$ cat src/rtl/fetch_pc_unit_if.sv
// Fetch PC unit bundle: D-stage redirect inputs, stall/exception
// controls and the fetch-side outputs.
interface fetch_pc_unit_if;
   logic        stall;
   logic [3:0]  pcsel_d;
   logic        cmp_eq_d;
   logic [31:0] imm_d;
   logic [25:0] instr_index_d;
   logic [31:0] pc_d;
   logic [31:0] rs_val_d;
   logic [31:0] epc;
   logic        exc_req;
   logic [31:0] pc_f;
   logic        adel_f;
   logic        flush_d;
   logic        redirect;
   logic [31:0] fetch_cnt;
   logic [31:0] redirect_cnt;

   modport master (
      output stall, pcsel_d, cmp_eq_d, imm_d, instr_index_d,
      output pc_d, rs_val_d, epc, exc_req,
      input  pc_f, adel_f, flush_d, redirect,
      input  fetch_cnt, redirect_cnt
   );

   modport slave (
      input  stall, pcsel_d, cmp_eq_d, imm_d, instr_index_d,
      input  pc_d, rs_val_d, epc, exc_req,
      output pc_f, adel_f, flush_d, redirect,
      output fetch_cnt, redirect_cnt
   );
endinterface

$ cat src/rtl/fetch_pc_unit.sv
// F-stage PC register and next-PC selector for the MIPS pipeline.
// Optional perf counters enabled by defining FETCH_PERF_CNT_EN.
module fetch_pc_unit #(
   parameter logic [31:0] RESET_PC  = 32'h0000_3000,
   parameter logic [31:0] EXC_ENTRY = 32'h0000_4180,
   parameter logic [31:0] IM_LO     = 32'h0000_3000,
   parameter logic [31:0] IM_HI     = 32'h0000_6ffc
) (
   input logic           clk,
   input logic           reset,
   fetch_pc_unit_if.slave bus
);

   localparam logic [3:0] SEL_BEQ  = 4'd1;
   localparam logic [3:0] SEL_JAL  = 4'd2;
   localparam logic [3:0] SEL_JR   = 4'd3;
   localparam logic [3:0] SEL_ERET = 4'd4;

   logic [31:0] pc;
   logic [31:0] npc;
   logic [31:0] seq_pc;
   logic [31:0] beq_pc;
   logic [31:0] jal_pc;
   logic        flush;
   logic        redir;

   logic        is_beq;
   logic        is_jal;
   logic        is_jr;
   logic        is_eret;

   logic        take_exc;
   logic        take_eret;
   logic        take_hold;
   logic        take_beq;
   logic        take_jal;
   logic        take_jr;

   assign is_beq  = (bus.pcsel_d == SEL_BEQ);
   assign is_jal  = (bus.pcsel_d == SEL_JAL);
   assign is_jr   = (bus.pcsel_d == SEL_JR);
   assign is_eret = (bus.pcsel_d == SEL_ERET);

   // One-hot select in priority order; exceptions beat stall.
   assign take_exc  = bus.exc_req;
   assign take_eret = !bus.exc_req && !bus.stall && is_eret;
   assign take_hold = !bus.exc_req && bus.stall;
   assign take_beq  = !bus.exc_req && !bus.stall
                      && is_beq && bus.cmp_eq_d;
   assign take_jal  = !bus.exc_req && !bus.stall && is_jal;
   assign take_jr   = !bus.exc_req && !bus.stall && is_jr;

   assign seq_pc = pc + 32'd4;
   assign beq_pc = bus.pc_d + 32'd4 + {bus.imm_d[29:0], 2'b00};
   assign jal_pc = {bus.pc_d[31:28], bus.instr_index_d, 2'b00};

   always_comb begin
      npc   = seq_pc;
      flush = 1'b0;
      redir = 1'b0;
      unique case (1'b1)
         take_exc: begin
            npc   = EXC_ENTRY;
            flush = 1'b1;
            redir = 1'b1;
         end
         take_eret: begin
            npc   = bus.epc;
            flush = 1'b1;
            redir = 1'b1;
         end
         take_hold: begin
            npc = pc;
         end
         take_beq: begin
            npc   = beq_pc;
            redir = 1'b1;
         end
         take_jal: begin
            npc   = jal_pc;
            redir = 1'b1;
         end
         take_jr: begin
            npc   = bus.rs_val_d;
            redir = 1'b1;
         end
         default: begin
            npc = seq_pc;
         end
      endcase
   end

   always_ff @(posedge clk or negedge reset) begin
      if (!reset) begin
         pc <= RESET_PC;
      end else begin
         pc <= npc;
      end
   end

   assign bus.pc_f     = pc;
   assign bus.flush_d  = flush;
   assign bus.redirect = redir;
   assign bus.adel_f   = (pc[1:0] != 2'b00)
                         || (pc < IM_LO)
                         || (pc > IM_HI);

`ifdef FETCH_PERF_CNT_EN
   logic [31:0] fetch_q;
   logic [31:0] redir_q;

   always_ff @(posedge clk or negedge reset) begin
      if (!reset) begin
         fetch_q <= 32'd0;
         redir_q <= 32'd0;
      end else begin
         if (!bus.stall || bus.exc_req) begin
            fetch_q <= fetch_q + 32'd1;
         end
         if (redir) begin
            redir_q <= redir_q + 32'd1;
         end
      end
   end

   assign bus.fetch_cnt    = fetch_q;
   assign bus.redirect_cnt = redir_q;
`else
   assign bus.fetch_cnt    = 32'd0;
   assign bus.redirect_cnt = 32'd0;
`endif

endmodule

$ cat src/flat_wrapper.sv
// flat-port wrapper written by rule: the top's interface ports become plain ports
module fetch_pc_unit_flat 
#(
   parameter logic [31:0] RESET_PC  = 32'h0000_3000,
   parameter logic [31:0] EXC_ENTRY = 32'h0000_4180,
   parameter logic [31:0] IM_LO     = 32'h0000_3000,
   parameter logic [31:0] IM_HI     = 32'h0000_6ffc
)
  (clk, reset, bus_stall, bus_pcsel_d, bus_cmp_eq_d, bus_imm_d, bus_instr_index_d, bus_pc_d, bus_rs_val_d, bus_epc, bus_exc_req, bus_pc_f, bus_adel_f, bus_flush_d, bus_redirect, bus_fetch_cnt, bus_redirect_cnt);
  fetch_pc_unit_if bus_i ();
  input logic clk;
  input logic reset;
  input wire logic [$bits(bus_i.stall)-1:0] bus_stall;
  input wire logic [$bits(bus_i.pcsel_d)-1:0] bus_pcsel_d;
  input wire logic [$bits(bus_i.cmp_eq_d)-1:0] bus_cmp_eq_d;
  input wire logic [$bits(bus_i.imm_d)-1:0] bus_imm_d;
  input wire logic [$bits(bus_i.instr_index_d)-1:0] bus_instr_index_d;
  input wire logic [$bits(bus_i.pc_d)-1:0] bus_pc_d;
  input wire logic [$bits(bus_i.rs_val_d)-1:0] bus_rs_val_d;
  input wire logic [$bits(bus_i.epc)-1:0] bus_epc;
  input wire logic [$bits(bus_i.exc_req)-1:0] bus_exc_req;
  output wire logic [$bits(bus_i.pc_f)-1:0] bus_pc_f;
  output wire logic [$bits(bus_i.adel_f)-1:0] bus_adel_f;
  output wire logic [$bits(bus_i.flush_d)-1:0] bus_flush_d;
  output wire logic [$bits(bus_i.redirect)-1:0] bus_redirect;
  output wire logic [$bits(bus_i.fetch_cnt)-1:0] bus_fetch_cnt;
  output wire logic [$bits(bus_i.redirect_cnt)-1:0] bus_redirect_cnt;
  assign bus_i.stall = bus_stall;
  assign bus_i.pcsel_d = bus_pcsel_d;
  assign bus_i.cmp_eq_d = bus_cmp_eq_d;
  assign bus_i.imm_d = bus_imm_d;
  assign bus_i.instr_index_d = bus_instr_index_d;
  assign bus_i.pc_d = bus_pc_d;
  assign bus_i.rs_val_d = bus_rs_val_d;
  assign bus_i.epc = bus_epc;
  assign bus_i.exc_req = bus_exc_req;
  assign bus_pc_f = bus_i.pc_f;
  assign bus_adel_f = bus_i.adel_f;
  assign bus_flush_d = bus_i.flush_d;
  assign bus_redirect = bus_i.redirect;
  assign bus_fetch_cnt = bus_i.fetch_cnt;
  assign bus_redirect_cnt = bus_i.redirect_cnt;
  fetch_pc_unit #(.RESET_PC(RESET_PC), .EXC_ENTRY(EXC_ENTRY), .IM_LO(IM_LO), .IM_HI(IM_HI)) u_core (.clk(clk), .reset(reset), .bus(bus_i));
endmodule
$ cat config.mk
export PLATFORM = ihp-sg13g2
export DESIGN_NAME = fetch_pc_unit_flat
export DESIGN_NICKNAME = d
export VERILOG_FILES = /design/src/rtl/fetch_pc_unit_if.sv /design/src/rtl/fetch_pc_unit.sv /design/src/flat_wrapper.sv
export SDC_FILE = /design/constraint.sdc
export NUM_CORES = 1
export LEC_CHECK = 0
export BUFFER_PORTS_ARGS = -buffer_cell sg13g2_buf_2
export CORE_MARGIN = 24
export CORE_UTILIZATION = 32
export CTS_BUF_LIST = sg13g2_buf_16
export CTS_CLUSTER_DIAMETER = 200
export CTS_CLUSTER_SIZE = 6
export DETAILED_ROUTE_END_ITERATION = 10
export RECOVER_POWER = 100
export REMOVE_ABC_BUFFERS = 1
export SLEW_MARGIN = 20
export SYNTH_ARGS = -nofsm -noshare
export SYNTH_HDL_FRONTEND = slang
export SYNTH_SLANG_ARGS = --single-unit
$ cat constraint.sdc
create_clock -name clk -period 3.9 [get_ports clk]
set_input_delay 0.78 -clock clk [delete_from_list [all_inputs] [get_ports clk]]
set_output_delay 0.78 -clock clk [all_outputs]
set_load 0.02 [all_outputs]
* Word-level counts from Yosys, hierarchy flattened
Cells that the tools add are included.
** Cells by class
- Add/sub/neg operators :: 3
- Order comparisons :: 2
- Equality and inequality tests :: 4
- Mux-type cells :: 3
- Reductions and logical operators :: 14
** Operators with widths (number)
- 32-bit one-hot mux with 6 select lines :: 1
- 32-bit by 3-bit adder with 32-bit output (second input constant) :: 2
- 32-bit adder :: 1
- 32-bit by 15-bit > comparator with 1-bit output (second input constant) :: 1
- 32-bit by 14-bit less-than comparator with 1-bit output (second input constant) :: 1
- 4-bit by 2-bit == test with 1-bit output (second input constant) :: 2
- 1-bit logical AND :: 7
- 5-bit OR reduction :: 1
- 4-bit by 1-bit == test with 1-bit output (second input constant) :: 1
- 4-bit by 3-bit == test with 1-bit output (second input constant) :: 1
- 1-bit zero test :: 2
- 1-bit logical OR :: 2
- 1-bit two-way mux :: 2
- 2-bit nonzero test :: 1
- 2-bit OR reduction :: 1
** Word-level totals
- Register bits :: 32
- Bits of input ports :: 163
- Output and inout port bits :: 99
- Logic and storage cells :: 27

* Logic depth before layout (Yosys ltp)
Gate-level depths: netlist (run 1).
- Depth in word-level cells :: 6
- Depth in mapped cells :: 14
- Mapped depth without buffers :: 12

* Least setup slack after synthesis (run 1)
Ideal clock, no wire load.
- Path type :: input to output
- From :: input port bus_exc_req
- To :: output port bus_redirect
- Arrival :: 1.795 ns
- Data required time :: 3.120 ns
- Setup slack :: 1.325 ns
- Stages on the path :: 7
- Cells stage by stage :: buf_1 nor4_1 and4_1 buf_1 nor3_2 inv_1 buf_1
** On the way
- Word-level cells in the longest chain between the ends :: 6
- Elaborated cells between the ends (all ways) :: 9
- Classes of those cells :: 1 x mux; 8 x reduce/logical
** Ends and longest elaborated chain
- start: declaration :: RTL line flat_wrapper.sv:21 : input wire logic [$bits(bus_i.exc_req)-1:0] bus_exc_req;
- 1-bit zero test
- 1-bit logical AND
- 1-bit logical AND (2 in a row) :: RTL line fetch_pc_unit.sv:49 : && is_beq && bus.cmp_eq_d;
- 5-bit OR reduction (no source line) *
- 1-bit two-way mux * :: RTL line fetch_pc_unit.sv:61 : unique case (1'b1)
- end: declaration :: RTL line flat_wrapper.sv:25 : output wire logic [$bits(bus_i.redirect)-1:0] bus_redirect;
Every way passes the cells marked *; elsewhere a longest branch is shown, timed or not.

* Worst setup path after layout (run 1)
- From :: input port bus_imm_d[5]
- To :: register u_core.pc[30], in the netlist u_core.bus.pc_f[30]
** On the way
- Word-level cells in the longest chain between the ends :: 2
** Ends and longest elaborated chain
- start: declaration :: RTL line flat_wrapper.sv:16 : input wire logic [$bits(bus_i.imm_d)-1:0] bus_imm_d;
- 32-bit adder :: RTL line fetch_pc_unit.sv:54 : assign beq_pc = bus.pc_d + 32'd4 + {bus.imm_d[29:0], 2'b00};
- 32-bit one-hot mux with 6 select lines :: RTL line fetch_pc_unit.sv:61
- end signal: assignment :: RTL line fetch_pc_unit.sv:97 : pc <= npc;
- end: declaration :: RTL line fetch_pc_unit.sv:19 : logic [31:0] pc;
No other way between the ends.
A chain may end at the register's enable or synchronous reset.

==> results of run 1 <==
final cells by class:
type                    count  area (um^2)
clock buffers               9          408
multi-input cells         599         6220
tie cells                  64          464
inverters                  41          223
repair buffers            231         1960
fillers                  1847        16300
flip-flops and latches     32         1570
metrics by stage:
stage	power, mW	area, um^2	hold slack, ps
2_1_floorplan	0.775	8480	349
6_report	1.41	10800	312
4_1_cts	1.42	10900	315
3_3_place_gp	0.952	10500	307
3_5_place_dp	0.959	10500	307
5_1_grt	1.48	10800	327
per-layer routing:
layer | GRT usage, % | up-vias | part of all wire [%]
Metal5 | 0 | - | 0
Metal4 | 0 | 0 | 2.3
Metal3 | 13.6 | 95 | 47
Metal2 | 18.4 | 2578 | 50
Metal1 | - | 3047 | -
how the worst max path moves through the flow:
stage,startpoint,to,slack [ps],depth (start not counted)
floorplan,bus_pcsel_d[1],bus_redirect,150,6
global placement,bus_pc_d[7],u_core.bus.pc_f[30],1010,13
detailed placement,bus_imm_d[5],u_core.bus.pc_f[30],950,13
CTS,bus_pc_d[7],u_core.bus.pc_f[30],1120,13
global route,bus_imm_d[5],u_core.bus.pc_f[30],790,13
finish,bus_imm_d[5],u_core.bus.pc_f[30],1060,13
worst max-delay path, cell delays in order:
cell      delay [ps]
buf_1            120
xor2_1           190
nand4_1          100
nand3_1          190
nor4_1           270
or3_1            170
nand3_1          230
nand2_1          140
a221oi_1         100
nand2b_1         180
xnor2_1          140
a21oi_1           90
a221oi_1         150
placed cells by master (no fill, tap or decap), types with 19 or more instances in the layout:
cell      Yosys  routed
a21oi_1      92      92
buf_1       116      76
tielo         1      64
and2_1       20      20
nand3_1      19      19
a221oi_1     47      47
xnor2_1      50      50
xor2_1       22      22
buf_2         7     155
inv_1        41      41
o21ai_1      79      79
nor2b_1      36      36
nor2_1       48      48
a21o_1       20      20
dfrbpq_1     32      32
nand2_1      56      56
synth_stat cells (2+ instances only):
cell      instances  area, um^2
a21o_1           20         254
a21oi_1          92         835
a221oi_1         47         682
a22oi_1          16         174
and2_1           20         181
and3_1            8         102
buf_1           116         842
buf_2             7        63.5
dfrbpq_1         32        1570
inv_1            41         223
mux2_1           10         181
nand2_1          56         406
nand2b_1         12         109
nand3_1          19         172
nand3b_1          4        50.8
nand4_1          12         131
nor2_1           48         348
nor2b_1          36         327
nor3_1           12         109
nor3_2            2        32.7
nor4_1           12         131
o21ai_1          79         717
or2_1            13         118
or3_1             5        63.5
xnor2_1          50         726
xor2_1           22         319
power groups by stage:
stage	Sequential [mW]	Combinational [mW]	Clock, mW
2_1_floorplan	0.531	0.244	0
3_3_place_gp	0.518	0.434	0
3_5_place_dp	0.519	0.440	0
4_1_cts	0.516	0.442	0.462
5_1_grt	0.520	0.484	0.474
6_report	0.516	0.437	0.458
logic make-up after synthesis:
group / synth area share [%]
simple gates: 26.1
mux: 2.02
buf+inv: 13.0
flops: 17.5
xor+xnor: 11.7
other cells: 0.0809
compound gates: 29.7
==> results.txt, run 1 <==
status: complete, no violations
sequential cell fraction of total power: 36.5%
via count: 5720
number of setup buffers added after CTS: 0
hold depth: 2
Synth cell types: 33
share of layout cells above drive strength 1: 17.2%
launching point of the worst reg2reg path: u_core.bus.pc_f[2]
Mapped Area: 8970 um^2
setup TNS: 0 ps
Worst VDD drop: 0.00191 V
Worst setup EP type: register
Worst-path clk slew: 20 ps
Post-DRT Antenna Nets: 0
WS Path Type: input pin to register
cts bufs inserted: 9
IO Count: 262
pre-CTS setup slack: 953 ps
Ys Warns: 1
hpwl dp: 25000 um
final slew viol count: 0
CTS root buf: buf_16
Critical Path RT: 3910 ps
via/cell ratio: 5.86
Initial Util: 33.0%
H-tree levels: 3
worst reg2reg path depth: 12
global-route wire length before repair: 41100 um
input/output buffers: 195
maxcap violations: 0
routed wire length: 28500 um
final std cells w/o fill: 976
Fin. Hold Viols: 0
all-layer global routing usage: 7.87%
TritonCTS clock tree: done
Worst Tran Pin Value: 486 ps
Final Cycle Share: 72.8%
switching power: 0.414 mW
NumNets Final: 1141
latest clock arrival within the worst-skew pair: 160 ps
die width: 215 um
dpl cells: 967
largest net degree at the start of global routing: 9
WHS Endpoint: u_core.bus.pc_f[8]
GRT Residual Overflow: 0
Worst setup SP type: input pin
clk_skew: 3.36 ps
Worst slew margin: 80.6%
Tap Cells: 0
WL Metal4: 665 um
Avg Inst Size Synth: 11.2 um^2
WL Metal2: 14400 um
Area Growth Syn to Fin: 20.9%
max-fanout violation count: 0
initial antenna violation count: 0
hold-fix buffers at CTS: 0
router iterations before antenna repair: 4
First DRT Iteration DRCs: 386
number of global-route vias before repair: 5875
Reg2Reg Setup Slack: 1510 ps
post_cts resized: 0
cell row count: 43
Post-Synthesis Cells: 798
Tmin final: 2840 ps
final setup margin: 1060 ps
Hold Startpoint: u_core.bus.pc_f[8]
Data arrival, critical path: 2850 ps
Die Area: 46400 um^2
Layout Utilization: 39.9%
CTS sink cnt: 32
worst-path fanout max: 6
Comb pwr share: 31.0%
Final setup viols: 0
sequential-to-total area share from yosys stat: 17.5%
RSZ-0062 raised after global routing: no
Internal: 0.996 mW
DR WL/cell: 29.2 um
max FFs per register: 32
Clock power frac: 32.5%
pwr dens: 130 nW/um^2
Max Root-Sink Buffers: 2
# DRC: 0
core area: 27200 um^2
worst flop-to-flop path endpoint: u_core.bus.pc_f[31]
n_diodes: 0
gpl congestion: 0.581
Die Ht: 215 um
Metal3 WL: 13500 um
Max Fclk: 0.352 GHz
Net Sw Frac: 29.4%
leakage: 1050 nW
main flop type after synthesis: dfrbpq_1
worst min-delay path category: register to register
Seq cells post-synth: 32
Power figures use the tool's default switching activity.
==> run 2: changes to the inputs <==
clock period = 2.5 ns   (was 3.9 ns; I/O delays follow)
==> results.txt, run 2 (same netlist as run 1, synthesis figures left out) <==
Worst setup SP type: input pin
WS Path Type: input pin to register
DR WL/cell: 28.6 um
dpl cells: 998
Tmin final: 2300 ps
Clock power frac: 32.2%
worst flop-to-flop path endpoint: u_core.bus.pc_f[31]
largest net degree at the start of global routing: 9
RSZ-0062 raised after global routing: no
max FFs per register: 32
max-fanout violation count: 0
GRT Residual Overflow: 0
# DRC: 0
Die Area: 46400 um^2
via count: 5819
input/output buffers: 195
Tap Cells: 0
core area: 27200 um^2
NumNets Final: 1172
all-layer global routing usage: 7.94%
final std cells w/o fill: 1007
H-tree levels: 3
router iterations before antenna repair: 4
Fin. Hold Viols: 0
routed wire length: 28800 um
Data arrival, critical path: 2320 ps
latest clock arrival within the worst-skew pair: 160 ps
WHS Endpoint: u_core.bus.pc_f[8]
share of layout cells above drive strength 1: 17.0%
pwr dens: 200 nW/um^2
commonest cells after routing, fill and taps aside: 156 x buf_2, 104 x buf_1, 92 x a21oi_1, 79 x o21ai_1, 64 x tielo
CTS sink cnt: 32
Internal: 1.57 mW
Final setup viols: 0
clk_skew: 1.81 ps
post_cts resized: 0
Placement Cell Area: 10800 um^2
cts bufs inserted: 9
Die Ht: 215 um
CTS root buf: buf_16
Initial Util: 33.0%
Critical Path RT: 2520 ps
gpl congestion: 0.585
fin area: 11100 um^2
number of setup buffers added after CTS: 0
Comb pwr share: 31.5%
Worst-path clk slew: 20 ps
worst-path fanout max: 6
initial antenna violation count: 0
Hold Startpoint: u_core.bus.pc_f[8]
Max Fclk: 0.435 GHz
final slew viol count: 0
leakage: 1040 nW
Reg2Reg Setup Slack: 230 ps
Final Cycle Share: 92.0%
Worst Tran Pin Value: 492 ps
Worst slew margin: 80.4%
Worst setup EP type: register
via/cell ratio: 5.78
sequential cell fraction of total power: 36.4%
Max Root-Sink Buffers: 2
hpwl dp: 25200 um
n_diodes: 0
number of global-route vias before repair: 5913
switching power: 0.645 mW
setup TNS: 0 ps
Post-DRT Antenna Nets: 0
status: complete, no violations
launching point of the worst reg2reg path: u_core.bus.pc_f[2]
global-route wire length before repair: 41400 um
Area Growth Syn to Fin: 23.6%
worst reg2reg path depth: 12
die width: 215 um
hold depth: 2
commonest non-fill, non-tap cell in the layout: buf_2
hold-fix buffers at CTS: 0
TritonCTS clock tree: done
IO Count: 262
First DRT Iteration DRCs: 371
worst min-delay path category: register to register
maxcap violations: 0
cell row count: 43
Worst VDD drop: 0.00374 V
Net Sw Frac: 29.1%
-- run 2: cell types whose count changed in the layout (fill, tap and decap cells not counted), sizes merged --
cell	delta
buf	+31
-- run 2: worst max path at each step --
stage	start	endpoint	slack, ps
after global placement	bus_pc_d[7]	u_core.bus.pc_f[30]	70
after global routing	bus_pc_d[7]	u_core.bus.pc_f[25]	6
after CTS	bus_pc_d[7]	u_core.bus.pc_f[30]	200
after floorplan	bus_pcsel_d[1]	bus_redirect	-690
after detailed placement	bus_pc_d[7]	u_core.bus.pc_f[30]	30
final	bus_pc_d[7]	u_core.bus.pc_f[30]	200
-- run 2: final cells by class --
cell class                 instances  area [um^2]
timing repair buffer             262         2200
sequential                        32         1570
inverter                          41          223
clock buffer                       9          408
fill                            1848        16100
tie                               64          464
multi-input combinational        599         6220
-- run 2: metal layers --
layer	vias to the layer above	track usage (%)	routed length (um)
Metal5	-	0	0
Metal2	2604	18.7	14200
Metal1	3099	-	-
Metal4	0	0	696
Metal3	116	13.6	13800
-- run 2: worst max-delay path, cell delays in order --
cell and delay, ps:
buf_1 70, xor2_1 220, nand4_1 150, a21oi_1 150, nor4_1 100, buf_2 90
or3_1 160, nand3_1 60, buf_4 110, nand2_1 80, a221oi_1 150, nand2b_1 130
xnor2_1 130, a21oi_1 90, a221oi_1 130
-- run 2: through the flow --
stage          utilization, %  total power [mW]  setup WS (ps)  hold slack [ps]
2_1_floorplan               -              1.21           -686              349
3_3_place_gp             39.6              1.50           72.6              306
3_5_place_dp             39.6              1.51           25.2              305
4_1_cts                  41.1              2.23            197              315
5_1_grt                  40.8              2.32           5.87              339
6_report                 40.8              2.21            200              313
-- run 2: power groups by stage --
stage               Clock (mW)  Combinational [mW]  Sequential, mW
CTS                      0.717               0.707           0.806
finish                   0.712               0.696           0.805
global placement             0               0.696           0.808
floorplan                    0               0.380           0.828
global route             0.737               0.774           0.812
detailed placement           0               0.704           0.810
==> run 3: changes to the inputs <==
clock period = 2.7 ns   (was 2.5 ns; I/O delays follow)
==> results.txt, run 3 (same netlist as run 1, synthesis figures left out) <==
Post-DRT Antenna Nets: 0
leakage: 1050 nW
pwr dens: 186 nW/um^2
die width: 215 um
DR WL/cell: 28.9 um
all-layer global routing usage: 7.87%
launching point of the worst reg2reg path: u_core.bus.pc_f[2]
largest net degree at the start of global routing: 9
status: complete, no violations
via/cell ratio: 5.75
clk_skew: 2.25 ps
latest clock arrival within the worst-skew pair: 160 ps
fillcell total: 1856
Data arrival, critical path: 2470 ps
final std cells w/o fill: 987
hold-fix buffers at CTS: 0
RSZ-0062 raised after global routing: no
Worst Tran Pin Value: 403 ps
WP buf/inv: 0
Final setup viols: 0
Max Root-Sink Buffers: 2
CTS sink cnt: 32
worst-path fanout max: 8
Worst setup SP type: register
Placement Cell Area: 10600 um^2
Max Fclk: 0.409 GHz
maxcap violations: 0
worst min-delay path category: register to register
NumNets Final: 1152
commonest non-fill, non-tap cell in the layout: buf_2
Worst slew margin: 83.9%
Die Ht: 215 um
routed wire length: 28500 um
cell row count: 43
number of global-route vias before repair: 5780
Tap Cells: 0
WHS: 321 ps
Critical Path RT: 2730 ps
post_cts resized: 0
Final Cycle Share: 90.6%
Fin. Hold Viols: 0
cts bufs inserted: 9
via count: 5678
# DRC: 0
dpl cells: 978
input/output buffers: 195
Slowest cell on crit path: dfrbpq_1
max FFs per register: 32
gpl congestion: 0.583
global-route wire length before repair: 40800 um
initial antenna violation count: 0
Hold Startpoint: u_core.bus.pc_f[0]
Worst-path clk slew: 20 ps
core area: 27200 um^2
Reg area: 1570 um^2
CP most frequent cell: nand4_1
number of setup buffers added after CTS: 0
n_diodes: 0
final slew viol count: 0
Critical Path, Cell by Cell: nand4_1 -> nor2_1 -> nand3_1 -> or2_1 -> nor4_2 -> nand4_1 -> or3_1 -> nor3_2 -> nand2_1 -> xnor2_1 -> a221oi_1 -> a22oi_1
final total power: 2.04 mW
setup TNS: 0 ps
Reg2Reg Setup Slack: 250 ps
max-fanout violation count: 0
H-tree levels: 3
IO Count: 262
Worst setup EP type: register
multi-input logic area: 6210 um^2
share of layout cells above drive strength 1: 17.0%
worst setup path startpoint: u_core.bus.pc_f[2]
worst stage delay on the critical path: 260 ps
hpwl dp: 25000 um
Die Area: 46400 um^2
delay-heaviest family, CP: simple AND/OR/NAND/NOR gates
First DRT Iteration DRCs: 366
Area Growth Syn to Fin: 21.8%
fin area: 10900 um^2
WS Path Type: register to register
CTS root buf: buf_16
TritonCTS clock tree: done
Tmin final: 2450 ps
Worst VDD drop: 0.00719 V
Initial Util: 33.0%
commonest cells after routing, fill and taps aside: 155 x buf_2, 92 x a21oi_1, 85 x buf_1, 79 x o21ai_1, 64 x tielo
router iterations before antenna repair: 4
GRT Residual Overflow: 0
run 3: changes by cell type in the layout (fill, tap and decap cells not counted):
| cell | previous run | this run |
|---|---|---|
| nor2_1 | 48 | 49 |
| nand2_2 | 1 | 0 |
| buf_1 | 104 | 85 |
| buf_2 | 156 | 155 |
| nor2_2 | 1 | 0 |
| nand2_1 | 56 | 57 |
run 3: path summary, 6_finish.rpt:
kind,end,cells after the start
worst max register to register,u_core.bus.pc_f[31],12
worst max-delay path,u_core.bus.pc_f[31],12
worst min-delay path,u_core.bus.pc_f[0],2
max in group asynchronous,u_core.bus.pc_f[20],3
min in group asynchronous,u_core.bus.pc_f[29],1
worst min register to register,u_core.bus.pc_f[0],2
run 3: per-stage QoR:
stage               setup slack [ps]  util [%]
floorplan                       -566         -
global placement                 129      39.1
detailed placement               101      39.1
CTS                              281      40.6
global route                    31.7      40.2
finish                           253      40.2
run 3: final cells by class:
| class | count | area share, % |
|---|---|---|
| Multi-Input combinational cell | 599 | 56.8 |
| Timing Repair Buffer | 242 | 18.8 |
| Sequential cell | 32 | 14.3 |
| Tie cell | 64 | 4.25 |
| Clock buffer | 9 | 3.74 |
| Inverter | 41 | 2.04 |
run 3: worst register-to-register path: stages (launching register included):
cell,delay [ps]
dfrbpq_1,260
nand4_1,210
nor2_1,210
nand3_1,240
or2_1,200
nor4_2,190
nand4_1,240
or3_1,220
nor3_2,110
nand2_1,110
xnor2_1,110
a221oi_1,140
a22oi_1,80
run 3: per-layer routing:
layer	global-route usage, %	wire length (um)	vias to the layer above
Metal5	0	48	-
Metal4	0	606	2
Metal3	13.2	13500	106
Metal2	18.8	14400	2506
Metal1	-	-	3064
run 3: power by group:
group	internal [mW]	switching (mW)
combinational	0.256	0.377
sequential	0.704	0.0412
clock	0.483	0.175
total	1.44	0.593
